$ cat config.mk
export PLATFORM = ihp-sg13g2
export DESIGN_NAME = pipe_hazard_ctrl
export DESIGN_NICKNAME = d
export VERILOG_FILES = /design/src/rtl/pipe_ctrl_pkg.sv /design/src/rtl/sat_counter.sv /design/src/rtl/pipe_hazard_ctrl.sv
export SDC_FILE = /design/constraint.sdc
export NUM_CORES = 1
export LEC_CHECK = 0
export BUFFER_PORTS_ARGS = -buffer_cell sg13g2_buf_2
export CORE_MARGIN = 30
export CORE_UTILIZATION = 35
export DETAILED_ROUTE_END_ITERATION = 10
export RECOVER_POWER = 50
export SYNTH_ARGS = -nofsm -noshare
export SYNTH_HDL_FRONTEND = slang
export SYNTH_SLANG_ARGS = --single-unit
$ cat constraint.sdc
create_clock -name clk -period 1.64 [get_ports clk]
set_input_delay 0 -clock clk [delete_from_list [all_inputs] [get_ports clk]]
set_output_delay 0 -clock clk [all_outputs]
set_load 0.1 [all_outputs]
$ cat src/rtl/pipe_ctrl_pkg.sv
// Shared types for the IF/ID/EX pipeline control path: FSM state encoding,
// register-specifier width and the bundle of pipeline-register controls.
package pipe_ctrl_pkg;

   localparam int REG_W = 5;

   typedef enum logic [1:0] {
      ST_RUN   = 2'd0,
      ST_FLUSH = 2'd1,
      ST_HALT  = 2'd2
   } state_t;

   // One bit per pipeline-register control, driven as a group each cycle.
   typedef struct packed {
      logic pc_en;
      logic ifid_en;
      logic ifid_clear;
      logic idex_en;
      logic idex_clear;
   } ctrl_t;

   localparam ctrl_t CTRL_RUN = '{pc_en: 1'b1, ifid_en: 1'b1, ifid_clear: 1'b0,
                                  idex_en: 1'b1, idex_clear: 1'b0};
   localparam ctrl_t CTRL_FREEZE = '{pc_en: 1'b0, ifid_en: 1'b0, ifid_clear: 1'b0,
                                     idex_en: 1'b0, idex_clear: 1'b0};
   localparam ctrl_t CTRL_FLUSH = '{pc_en: 1'b1, ifid_en: 1'b1, ifid_clear: 1'b1,
                                    idex_en: 1'b1, idex_clear: 1'b1};
   localparam ctrl_t CTRL_LOADUSE = '{pc_en: 1'b0, ifid_en: 1'b0, ifid_clear: 1'b0,
                                      idex_en: 1'b1, idex_clear: 1'b1};
   localparam ctrl_t CTRL_RESET = '{pc_en: 1'b0, ifid_en: 1'b0, ifid_clear: 1'b1,
                                    idex_en: 1'b0, idex_clear: 1'b1};

endpackage

$ cat src/rtl/sat_counter.sv
// Up-counter that sticks at all-ones instead of wrapping; asynchronously
// cleared by an active-low reset.
module sat_counter #(
   parameter int W = 16
) (
   input  logic         clk,
   input  logic         rst_n,
   input  logic         inc,
   output logic [W-1:0] count
);

   logic [W-1:0] r_count;
   logic         w_at_max;

   assign w_at_max = (r_count == {W{1'b1}});

   always_ff @(posedge clk or negedge rst_n) begin
      if (!rst_n) begin
         r_count <= '0;
      end else if (inc && !w_at_max) begin
         r_count <= r_count + W'(1);
      end
   end

   assign count = r_count;

endmodule

$ cat src/rtl/pipe_hazard_ctrl.sv
// Hazard/flow controller for the 3-stage pipeline: load-use stalls, taken
// branch flushes, memory-wait freeze, halt, plus a saturating stall counter.
module pipe_hazard_ctrl #(
   parameter int REG_W        = pipe_ctrl_pkg::REG_W,
   parameter int FLUSH_CYCLES = 1,
   parameter int CNT_W        = 16
) (
   input  logic                       clk,
   input  logic                       rst_n,
   input  logic [REG_W-1:0]           id_rs1,
   input  logic [REG_W-1:0]           id_rs2,
   input  logic                       id_use_rs1,
   input  logic                       id_use_rs2,
   input  logic [REG_W-1:0]           ex_rd,
   input  logic                       ex_is_load,
   input  logic                       ex_branch_tkn,
   input  logic                       mem_busy,
   input  logic                       halt_req,
   output logic                       pc_en,
   output logic                       ifid_en,
   output logic                       ifid_clear,
   output logic                       idex_en,
   output logic                       idex_clear,
   output logic                       halted,
   output logic [CNT_W-1:0]           stall_cnt,
   output pipe_ctrl_pkg::state_t      dbg_state
);

   import pipe_ctrl_pkg::*;

   localparam int FC_W = (FLUSH_CYCLES > 1) ? $clog2(FLUSH_CYCLES) : 1;
   localparam logic [FC_W-1:0] FC_LOAD = FC_W'(FLUSH_CYCLES - 1);
   localparam logic [FC_W-1:0] FC_ONE  = FC_W'(1);

   state_t            r_state;
   state_t            w_state_nxt;
   logic [FC_W-1:0]   r_flush_cnt;
   logic [FC_W-1:0]   w_flush_nxt;
   logic              r_halted;
   ctrl_t             w_ctrl;
   logic              w_hazard;
   logic              w_stall_inc;

   // Register 0 is hard-wired zero, so a load targeting it never stalls.
   function automatic logic load_use_hit(
      input logic             is_load,
      input logic [REG_W-1:0] rd,
      input logic [REG_W-1:0] rs1,
      input logic             use1,
      input logic [REG_W-1:0] rs2,
      input logic             use2
   );
      logic hit1;
      logic hit2;
      hit1 = use1 && (rs1 == rd);
      hit2 = use2 && (rs2 == rd);
      return is_load && (rd != '0) && (hit1 || hit2);
   endfunction

   assign w_hazard = load_use_hit(ex_is_load, ex_rd, id_rs1, id_use_rs1,
                                  id_rs2, id_use_rs2);

   always_ff @(posedge clk or negedge rst_n) begin
      if (!rst_n) begin
         r_state     <= ST_RUN;
         r_flush_cnt <= '0;
         r_halted    <= 1'b0;
      end else begin
         r_state     <= w_state_nxt;
         r_flush_cnt <= w_flush_nxt;
         r_halted    <= (w_state_nxt == ST_HALT);
      end
   end

   always_comb begin
      w_ctrl      = CTRL_RUN;
      w_state_nxt = r_state;
      w_flush_nxt = r_flush_cnt;
      w_stall_inc = 1'b0;
      case (r_state)
         ST_RUN: begin
            if (halt_req) begin
               w_ctrl      = CTRL_FREEZE;
               w_state_nxt = ST_HALT;
            end else if (mem_busy) begin
               w_ctrl      = CTRL_FREEZE;
               w_stall_inc = 1'b1;
            end else if (ex_branch_tkn) begin
               w_ctrl = CTRL_FLUSH;
               if (FLUSH_CYCLES > 1) begin
                  w_state_nxt = ST_FLUSH;
                  w_flush_nxt = FC_LOAD;
               end
            end else if (w_hazard) begin
               w_ctrl      = CTRL_LOADUSE;
               w_stall_inc = 1'b1;
            end
         end
         // EX holds a bubble here, so branch and halt inputs are not acted on.
         ST_FLUSH: begin
            if (mem_busy) begin
               w_ctrl      = CTRL_FREEZE;
               w_stall_inc = 1'b1;
            end else begin
               w_ctrl      = CTRL_FLUSH;
               w_flush_nxt = r_flush_cnt - FC_ONE;
               if (r_flush_cnt == FC_ONE) begin
                  w_state_nxt = ST_RUN;
               end
            end
         end
         ST_HALT: begin
            w_ctrl = CTRL_FREEZE;
         end
         default: begin
            w_ctrl      = CTRL_FREEZE;
            w_state_nxt = ST_RUN;
         end
      endcase
      if (!rst_n) begin
         w_ctrl = CTRL_RESET;
      end
   end

   sat_counter #(
      .W (CNT_W)
   ) u_stall_cnt (
      .clk   (clk),
      .rst_n (rst_n),
      .inc   (w_stall_inc),
      .count (stall_cnt)
   );

   assign pc_en      = w_ctrl.pc_en;
   assign ifid_en    = w_ctrl.ifid_en;
   assign ifid_clear = w_ctrl.ifid_clear;
   assign idex_en    = w_ctrl.idex_en;
   assign idex_clear = w_ctrl.idex_clear;
   assign halted     = r_halted;
   assign dbg_state  = r_state;

endmodule

Yosys cells after proc, flatten, opt, wreduce, memory -nomap -nowiden --
Cells that the tools add are included.
Operators by class: bitwise operators 1, eq/ne operators 6, muxes and demuxes 17, reduce and logical (&&, ||, !) cells 10, add/subtract/negate cells 2
Operators by type and width (number):
- 5-bit 2-to-1 mux | 6
- 16-bit by 1-bit adder with 16-bit output, second input constant | 1
- 16-bit == test, second input constant | 1
- 5-bit == test | 2
- 5-bit one-hot mux with 2 select lines | 1
- 2-bit 2-to-1 mux | 3
- 2-bit one-hot mux with 3 select lines | 1
- 1-bit logical AND | 5
- 1-bit 2-to-1 mux | 5
- 5-bit nonzero test | 1
- 2-bit == test, second input constant | 2
- 2-bit by 1-bit == test with 1-bit output, second input constant | 1
- 2-bit zero test | 1
- 1-bit one-hot mux with 2 select lines | 1
- 2-bit AND reduction | 1
- 1-bit zero test | 1
- 1-bit logical OR | 1
- 1-bit NOT | 1
- 1-bit subtractor, second input constant | 1
Storage, ports and cells: input bits 23, register bits 20, word-level logic and storage cells 40, output and inout bits 24

Logic depth before layout (Yosys ltp) --
Gate-level depths: netlist of run 1.
depth in word-level cells 10, gate-level depth with buffers 8

Cells and area by module --
Synthesis of run 1 repeated with hierarchy kept, for this count alone.
Second synthesis, totals: cell total of the unflattened synthesis 114, area total of the unflattened synthesis 1936.0 µm²
By module, submodules not included:
- sat_counter | area an instance 1335.4 µm², instances 1, cells each 70, seq. area each 783.8 µm²
- pipe_hazard_ctrl | area an instance 600.6 µm², instances 1, cells each 44, seq. area each 147.0 µm²

Least setup slack after synthesis of run 1 --
No wires, ideal clock.
path type register to output, start point register r_state[0], in the netlist dbg_state[0], end point output pc_en, stages on the path, launching flop included 5, slack -0.301 ns, arrival 1.941 ns, cell sequence dfrbpq_1 nand2b_1 and3_1 and2_1 buf_1
Between the ends: cells in the longest elaborated chain, start to end 3, elaborated cells on any way between the ends 4
RTL lines:
- start, declared | line pipe_hazard_ctrl.sv:35 | state_t r_state;
- start signal, assigned | line pipe_hazard_ctrl.sv:69 | r_state <= w_state_nxt;
- 2-bit by 1-bit == test with 1-bit output or 2-bit zero test (tied branches) | line pipe_hazard_ctrl.sv:80 | case (r_state)
- 5-bit one-hot mux with 2 select lines (*) | line pipe_hazard_ctrl.sv:80
- 5-bit 2-to-1 mux (*) | line pipe_hazard_ctrl.sv:120 | if (!rst_n) begin
- end, declared | line pipe_hazard_ctrl.sv:19 | output logic pc_en,
Mark *: on every way between the ends. The rest lies on a longest branch, timed or not.

Final worst setup path of run 1 --
start point register u_stall_cnt.r_count[0], in the netlist u_stall_cnt.count[0], end point register u_stall_cnt.r_count[1], in the netlist u_stall_cnt.count[1]
Between the ends: cells in the longest elaborated chain, start to end 3, elaborated cells on any way between the ends 4
RTL lines:
- start, declared | line sat_counter.sv:12 | logic [W-1:0] r_count;
- start signal, assigned | line sat_counter.sv:21 | r_count <= r_count + W'(1);
- branches (longest 3 deep; another with 16-bit by 1-bit adder with 16-bit output)
Parallel ways; which one is timed is not known. A chain may end at the register's enable or synchronous reset.

==> results of run 1 <==
report_power, final:
group	internal (W)	total (W)	switching [W]
Sequential	0.000656	0.000672	0.0000163
Clock	0.000127	0.000227	0.0000996
Combinational	0.0000435	0.000153	0.000110
final timing paths:
check	from	to	slack, ps	depth (start not counted)
max in group asynchronous	rst_n	u_stall_cnt.count[14]$_DFFE_PN0P_	1250	2
min in group asynchronous	rst_n	u_stall_cnt.count[1]$_DFFE_PN0P_	100	1
setup / recovery	u_stall_cnt.count[0]$_DFFE_PN0P_	u_stall_cnt.count[1]$_DFFE_PN0P_	170	7
setup reg to reg	u_stall_cnt.count[0]$_DFFE_PN0P_	u_stall_cnt.count[1]$_DFFE_PN0P_	170	7
hold reg to reg	r_flush_cnt$_DFFE_PN0P_	r_flush_cnt$_DFFE_PN0P_	280	1
hold / removal	mem_busy	dbg_state[0]$_DFF_PN0_	10	3
cell type report:
cell class,count,area [um^2]
clock buffer,7,87.1
clock inverter,1,5.44
fill,326,2890
inverter,3,16.3
multi-input combinational,81,940
sequential,19,938
timing repair buffer,51,434
sequential cells by signal, indices dropped and copies added (netlist names):
register and cells:
u_stall_cnt.count 16, dbg_state 1, halted 1, r_flush_cnt 1
synth_stat cells (2+ instances only):
library cell | instances | area, um^2
o21ai_1 | 5 | 45.4
nand2b_1 | 3 | 27.2
nand2_1 | 3 | 21.8
nand3b_1 | 2 | 25.4
inv_1 | 3 | 16.3
and3_1 | 5 | 63.5
dfrbpq_1 | 19 | 931
nand3_1 | 6 | 54.4
nor2_1 | 5 | 36.3
nand4_1 | 9 | 98.0
xnor2_1 | 15 | 218
nor4_1 | 4 | 43.5
xor2_1 | 9 | 131
mux2_1 | 2 | 36.3
buf_1 | 2 | 14.5
and2_1 | 6 | 54.4
worst min-delay path, delay by kind of cell:
family | cells | cell delay (ps)
AOI/OAI and AO/OA | 1 | 50
buffers and inverters | 2 | 120
placed cells by master, fill, tap and decap left out, types with 6 or more instances in the layout:
cell and instances:
buf_2 35, buf_1 18, xnor2_1 15, dfrbpq_1 15
xor2_1 9, nand3_1 6, nand4_1 9
cells by family after synthesis:
kind of cell	share of synthesized area
and+or+nand+nor	0.244
xor gates and xnor gates	0.179
DFF	0.478
AOI/OAI and AO/OA	0.0401
buffers and inverters	0.0401
muxes	0.0186
through the flow:
| step | area [um^2] | setup TNS (ps) | hold WS, ps | util | setup slack (ps) |
|---|---|---|---|---|---|
| after global placement | 2350 | 0 | 199 | 0.442 | 227 |
| after detailed placement | 2350 | 0 | 213 | 0.442 | 185 |
| final | 2420 | 0 | 12.5 | 0.456 | 173 |
| after CTS | 2440 | 0 | 6.83 | 0.460 | 170 |
| after floorplan | 1960 | -56.8 | 97.0 | - | -56.8 |
| after global routing | 2420 | 0 | 10.0 | 0.456 | 62.0 |
per-layer routing:
metal | vias to the layer above | routed length [um] | GRT usage
Metal5 | - | 0 | 0
Metal4 | 0 | 32 | 0
Metal3 | 7 | 2440 | 0.0660
Metal2 | 379 | 1880 | 0.0710
Metal1 | 499 | - | -
==> impl_metrics.py, run 1 <==
metrics = {
    "synth": {
        "synthDistinctLibCells": 26,
        "syn_area_per_cell_um2": 18.0,
        "syn_inst": 108,
        "syn_nets": 131,
        "synth_ff_type": "dfrbpq_1",
        "ys_ff_latch": 19,
        "synth_seq_area_share": 0.478,
        "yosys_warnings": 1,
        "synth_area_um2": 1950,
    },
    "clock_tree": {
        "cts_resized": 0,
        "cts-root-buf": "buf_4",
        "cts-htree-levels": 2,
        "tritoncts": "done",
        "post_cts.repair.setup_buffers": 0,
        "clk_path_buf_depth": 2,
        "clock_sinks": 19,
        "cts-hold-fix-buffers": 0,
        "cts.clk_slew.worst_paths_ps": 40,
        "cts_made_buffers": 5,
        "clk_latency_ps": 180,
    },
    "floorplan": {
        "tap-cell-count": 0,
        "io_pins": 47,
        "core.rowCount": 19,
        "die-area_um2": 18100,
        "die_y_um": 135,
        "start_util": 0.367,
        "fp.dieW_um": 135,
        "placeableCoreArea_um2": 5310,
    },
    "layout": {
        "area_growth_pct": 24.3,
        "drive_gt1_frac": 0.284,
        "finalNonFillerCells": 162,
        "nets": 184,
        "insertedDiodeCount": 0,
    },
    "job": {
        "maxCapViolCount": 0,
    },
    "power_and_ir_drop": {
        "power_w": 0.00105,
        "ir_drop_mv": 3.48,
        "powerDensity_nw_per_um2": 435,
        "leakagePower_nw": 192,
    },
    "grt": {
        "first_global_vias": 958,
        "grt.overflow.total": 0,
        "grt_pass1_wl_um": 6570,
        "track_usage": 0.0342,
        "antenna_found_initial": 0,
        "grt_max_degree": 9,
    },
    "setup_path": {
        "critPathKind": "reg2reg",
        "crit_path_max_incr_delay_ps": 210,
        "cp_max_fo": 8,
        "cp.buffers_inverters": 1,
        "cp-start-kind": "flop",
        "critical_path_arrival_ps": 1520,
        "worstSetupEndpointType": "flop",
        "crit_required_ps": 1690,
        "critPathTopFamily": "simple AND/OR/NAND/NOR gates",
        "cpMaxStageDelayCell": "dfrbpq_2",
        "critical_path.cell_chain": "and4_1 -> and3_1 -> and3_2 -> nand4_1 -> buf_1 -> nand3_1 -> xnor2_1",
    },
    "placed_design": {
        "place_congestion": 0.596,
        "portBuffers": 46,
        "hpwl_um": 3780,
        "place_inst": 154,
    },
    "detailed_routing": {
        "wl_um": 4360,
        "drt_pass1_iterations": 4,
        "wl_per_cell_um": 26.9,
        "ant_nets": 0,
        "drtIter0Drc": 24,
        "vias": 885,
        "drc": 0,
        "viasPerCell": 5.46,
    },
    "worst_hold_path": {
        "hold_class": "in2reg",
    },
    "timing": {
        "min_period_over_period": 0.895,
        "drv_fanout": 0,
        "setup_viol": 0,
        "drv_slew": 0,
        "fin_skew_ps": 4.29,
        "fin_crit_ps": 1470,
        "max_freq_mhz": 682,
        "slew_headroom": 0.829,
        "tightest_slew_ps": 428,
        "finalHoldViolCount": 0,
        "rsz0062_at_grt": "no",
    },
    "outcome": {
        "status": "finished, final reports clean",
    },
}
Note: power is estimated with default switching activity, not from simulation.
==> run 2: changes to the inputs <==
CORE_UTILIZATION = 49   (was 35)
PLACE_DENSITY = 0.8   (was not set)
==> impl_metrics.py, run 2 (same netlist as run 1, synthesis figures left out) <==
metrics = {
    "layout": {
        "final_common_cell": "buf_2",
        "num-fill-cells": 205,
        "largest_reg_flops": 16,
        "design_area_um2": 2450,
        "insertedDiodeCount": 0,
        "area_growth_pct": 25.7,
        "regArea_um2": 938,
        "final_cell_mix": "buf_2 (40), buf_1 (19), xnor2_1 (15), dfrbpq_1 (15)",
        "final_core_util": 0.649,
        "multi_input_area_um2": 940,
        "drive_gt1_frac": 0.283,
        "nets": 188,
    },
    "worst_hold_path": {
        "hold_class": "in2async",
    },
    "power_and_ir_drop": {
        "net-switching-power_w": 0.000230,
        "leakagePower_nw": 94.9,
        "pwr-share-seq": 0.666,
        "power_w": 0.00100,
        "sw_frac_of_total": 0.229,
        "powerDensity_nw_per_um2": 410,
        "p_int_w": 0.000774,
        "clkPwrFrac": 0.178,
        "p_comb_frac": 0.157,
        "ir_drop_mv": 4.42,
    },
    "timing": {
        "fin_skew_ps": 8.72,
        "drv_fanout": 0,
        "min_period_over_period": 0.879,
        "slew_headroom": 0.825,
        "max_freq_mhz": 694,
        "tightest_slew_ps": 439,
        "setup_viol": 0,
        "rsz0062_at_grt": "no",
        "drv_slew": 0,
        "fin_crit_ps": 1440,
        "finalHoldViolCount": 0,
    },
    "clock_tree": {
        "post_cts.repair.setup_buffers": 0,
        "cts-root-buf": "buf_2",
        "tritoncts": "done",
        "clock_sinks": 19,
        "clk_path_buf_depth": 2,
        "clk_latency_ps": 190,
        "cts_made_buffers": 5,
        "cts.clk_slew.worst_paths_ps": 60,
        "cts-htree-levels": 2,
    },
    "setup_path": {
        "regToRegSetupSlack_ps": 200,
        "crit_required_ps": 1710,
        "cp_max_fo": 7,
        "worstRegToRegCells": 7,
        "worstSetupEndpointType": "flop",
        "r2r_start": "u_stall_cnt.count[0]$_DFFE_PN0P_",
        "worstSetupEndpoint": "u_stall_cnt.count[1]$_DFFE_PN0P_",
        "r2r-end": "u_stall_cnt.count[1]$_DFFE_PN0P_",
        "critical_path_arrival_ps": 1510,
        "crit_start": "u_stall_cnt.count[0]$_DFFE_PN0P_",
        "cp-start-kind": "flop",
        "critPathKind": "reg2reg",
    },
    "floorplan": {
        "die_y_um": 123,
        "core.rowCount": 16,
        "placeableCoreArea_um2": 3770,
        "die-area_um2": 15100,
        "fp.dieW_um": 123,
        "tap-cell-count": 0,
        "start_util": 0.516,
        "io_pins": 47,
    },
    "detailed_routing": {
        "dr_wl_metal3_um": 1960,
        "drc": 0,
        "wl_metal2_um": 2590,
        "ant_nets": 0,
        "drtIter0Drc": 74,
        "wl_per_cell_um": 27.7,
        "vias": 957,
        "wl_metal4_um": 39,
        "wl_um": 4590,
        "viasPerCell": 5.77,
        "drt_pass1_iterations": 4,
    },
    "grt": {
        "antenna_found_initial": 0,
        "track_usage": 0.0405,
        "grt_pass1_wl_um": 6630,
        "grt_max_degree": 9,
        "first_global_vias": 947,
        "grt.overflow.total": 0,
    },
    "placed_design": {
        "portBuffers": 46,
        "place_congestion": 0.595,
        "placed_area_um2": 2370,
        "hpwl_um": 3880,
    },
    "job": {
        "maxCapViolCount": 0,
    },
    "outcome": {
        "status": "finished, final reports clean",
    },
}
[run 2: cell count changes in the layout (fill, tap and decap cells not counted)]
cell / change
dlygate4sd3_1: +2
buf_2: +5
buf_4: -4
buf_1: +1
[run 2: worst min path at each step]
stage	cells past startpoint	slack, ps	end
after global placement	3	200	dbg_state[0]$_DFF_PN0_
after global routing	1	80	r_flush_cnt$_DFFE_PN0P_
after CTS	1	20	r_flush_cnt$_DFFE_PN0P_
after floorplan	0	100	dbg_state[0]$_DFF_PN0_
after detailed placement	3	210	dbg_state[0]$_DFF_PN0_
final	1	90	u_stall_cnt.count[0]$_DFFE_PN0P_
[run 2: final cells by class]
type | count | area share
clock buffers | 7 | 0.0245
clock inverters | 1 | 0.00222
flip-flops and latches | 19 | 0.383
repair buffers | 55 | 0.199
multi-input cells | 81 | 0.384
inverters | 3 | 0.00667
[run 2: repair_timing]
item,4_1_cts,5_1_grt
endpoints found under the setup margin,0,0
hold endpoints to repair,2,0
hold buffers,2,0
resized for setup,0,0
[run 2: critical path, cell delays in order (launching register included)]
cell and delay (ps):
dfrbpq_2 220, and4_1 190, and3_1 140, and3_2 160, nand4_1 290, buf_4 170, nand3_1 60, xnor2_1 90
[run 2: per-stage QoR]
stage	cells	hold slack [ps]	setup TNS, ps	worst slack, ps
2_1_floorplan	108	97.0	-56.8	-56.8
3_3_place_gp	156	198	0	279
3_5_place_dp	156	205	0	225
4_1_cts	166	16.4	0	204
5_1_grt	166	80.2	0	91.6
6_report	166	94.3	0	199
[run 2: per-layer routing]
metal	up-vias	part of all wire	GRT usage
Metal5	-	0	0
Metal1	505	-	-
Metal2	440	0.56	0.106
Metal4	0	0.0085	0
Metal3	12	0.43	0.0616
[run 2: power by group through the flow]
stage	logic (W)	registers, W	clock network (W)
4_1_cts	0.000163	0.000668	0.000184
3_5_place_dp	0.000160	0.000679	0
5_1_grt	0.000164	0.000669	0.000203
6_report	0.000157	0.000668	0.000178
3_3_place_gp	0.000157	0.000677	0
2_1_floorplan	0.0000389	0.000743	0
==> run 3: changes to the inputs <==
ABC_CLOCK_PERIOD_IN_PS = 1640   (was not set)
PLACE_DENSITY = not set   (was 0.8)
PLACE_DENSITY_LB_ADDON = 0.08   (was not set)
==> impl_metrics.py, run 3 (same netlist as run 1, synthesis figures left out) <==
metrics = {
    "timing": {
        "min_period_over_period": 0.920,
        "rsz0062_at_grt": "no",
        "drv_fanout": 0,
        "max_freq_mhz": 663,
        "slew_headroom": 0.830,
        "worst_slack_ps": 131,
        "fin_crit_ps": 1510,
        "finalHoldViolCount": 0,
        "fin_skew_ps": 12.8,
        "tightest_slew_ps": 427,
        "setup_viol": 0,
        "drv_slew": 0,
        "finalSetupTns_ps": 0,
    },
    "grt": {
        "grt_pass1_wl_um": 6590,
        "grt.overflow.total": 0,
        "grt_max_degree": 9,
        "antenna_found_initial": 0,
        "first_global_vias": 934,
        "track_usage": 0.0403,
    },
    "floorplan": {
        "start_util": 0.516,
        "placeableCoreArea_um2": 3770,
        "core.rowCount": 16,
        "tap-cell-count": 0,
        "fp.dieW_um": 123,
        "io_pins": 47,
        "die-area_um2": 15100,
        "die_y_um": 123,
    },
    "clock_tree": {
        "clk_latency_ps": 200,
        "tritoncts": "done",
        "post_cts.repair.setup_buffers": 0,
        "clock_sinks": 19,
        "clk_path_buf_depth": 2,
        "cts.clk_slew.worst_paths_ps": 60,
        "cts_made_buffers": 5,
        "cts-root-buf": "buf_2",
        "cts-hold-fix-buffers": 0,
        "cts-htree-levels": 2,
        "cts_resized": 0,
    },
    "detailed_routing": {
        "vias": 874,
        "viasPerCell": 5.40,
        "drt_pass1_iterations": 4,
        "wl_metal4_um": 7,
        "ant_nets": 0,
        "dr_wl_metal3_um": 2080,
        "drc": 0,
        "wl_metal2_um": 2270,
        "wl_um": 4360,
        "wl_per_cell_um": 26.9,
        "drtIter0Drc": 58,
    },
    "layout": {
        "num-fill-cells": 210,
        "insertedDiodeCount": 0,
        "multi_input_area_um2": 940,
        "nets": 184,
        "final_common_cell": "buf_2",
        "largest_reg_flops": 16,
        "area_growth_pct": 22.9,
        "final_cell_mix": "buf_2 (40), buf_1 (18), xnor2_1 (15), dfrbpq_1 (15)",
        "drive_gt1_frac": 0.284,
        "regArea_um2": 938,
    },
    "worst_hold_path": {
        "hold_class": "in2reg",
        "hp-start": "halt_req",
        "hold_path_depth": 3,
        "min_to": "halted$_DFF_PN0_",
    },
    "power_and_ir_drop": {
        "powerDensity_nw_per_um2": 417,
        "leakagePower_nw": 96.0,
        "ir_drop_mv": 4.55,
    },
    "setup_path": {
        "r2r-end": "u_stall_cnt.count[5]$_DFFE_PN0P_",
        "critical_path_arrival_ps": 1570,
        "cp-start-kind": "flop",
        "critPathKind": "reg2reg",
        "worstRegToRegCells": 7,
        "crit_required_ps": 1700,
        "r2r_start": "u_stall_cnt.count[0]$_DFFE_PN0P_",
        "worstSetupEndpointType": "flop",
        "regToRegSetupSlack_ps": 130,
        "cp_max_fo": 8,
    },
    "placed_design": {
        "place_congestion": 0.573,
        "dp_slack_ps": 162,
        "hpwl_um": 3670,
        "portBuffers": 46,
    },
    "job": {
        "maxCapViolCount": 0,
    },
    "outcome": {
        "status": "finished, final reports clean",
    },
}
-- run 3: final cells by class --
type | instances | area share
Clock inverter | 1 | 0.00227
Sequential cell | 19 | 0.392
Clock buffer | 7 | 0.0250
Multi-Input combinational cell | 81 | 0.393
Timing Repair Buffer | 51 | 0.181
Inverter | 3 | 0.00682
-- run 3: power by group --
| part | switching (W) | internal (W) |
|---|---|---|
| sequential | 0.0000160 | 0.000652 |
| clock | 0.000103 | 0.0000760 |
| combinational | 0.000108 | 0.0000434 |
| total | 0.000227 | 0.000771 |
-- run 3: stage by stage --
step	std cells	utilization	total power, W	hold slack, ps	cell area [um^2]
after floorplan	108	-	0.000782	97.0	1960
after global placement	154	0.622	0.000834	197	2350
after detailed placement	154	0.622	0.000838	209	2350
after CTS	162	0.639	0.00101	1.28	2410
after global routing	162	0.634	0.00104	0.848	2390
final	162	0.634	0.000998	8.56	2390
-- run 3: critical path, stage by stage, from the launching register on --
cell      delay [ps]
dfrbpq_2         220
and4_1           190
and3_1           210
and3_2           190
nand4_1          210
buf_1            190
nand4_1           90
xnor2_1          100
-- run 3: worst max path at each step --
stage / to / cells after the start / from
2_1_floorplan: pc_en / 4 / dbg_state[0]$_DFF_PN0_
3_3_place_gp: u_stall_cnt.count[3]$_DFFE_PN0P_ / 7 / u_stall_cnt.count[1]$_DFFE_PN0P_
3_5_place_dp: u_stall_cnt.count[1]$_DFFE_PN0P_ / 7 / u_stall_cnt.count[0]$_DFFE_PN0P_
4_1_cts: u_stall_cnt.count[1]$_DFFE_PN0P_ / 7 / u_stall_cnt.count[0]$_DFFE_PN0P_
5_1_grt: u_stall_cnt.count[5]$_DFFE_PN0P_ / 7 / u_stall_cnt.count[2]$_DFFE_PN0P_
6_report: u_stall_cnt.count[5]$_DFFE_PN0P_ / 7 / u_stall_cnt.count[0]$_DFFE_PN0P_
-- run 3: metal layers --
| layer | vias to the layer above | part of all wire | track usage |
|---|---|---|---|
| Metal1 | 496 | - | - |
| Metal2 | 374 | 0.52 | 0.0943 |
| Metal3 | 4 | 0.48 | 0.0694 |
| Metal4 | 0 | 0.0016 | 0 |
| Metal5 | - | 0 | 0 |
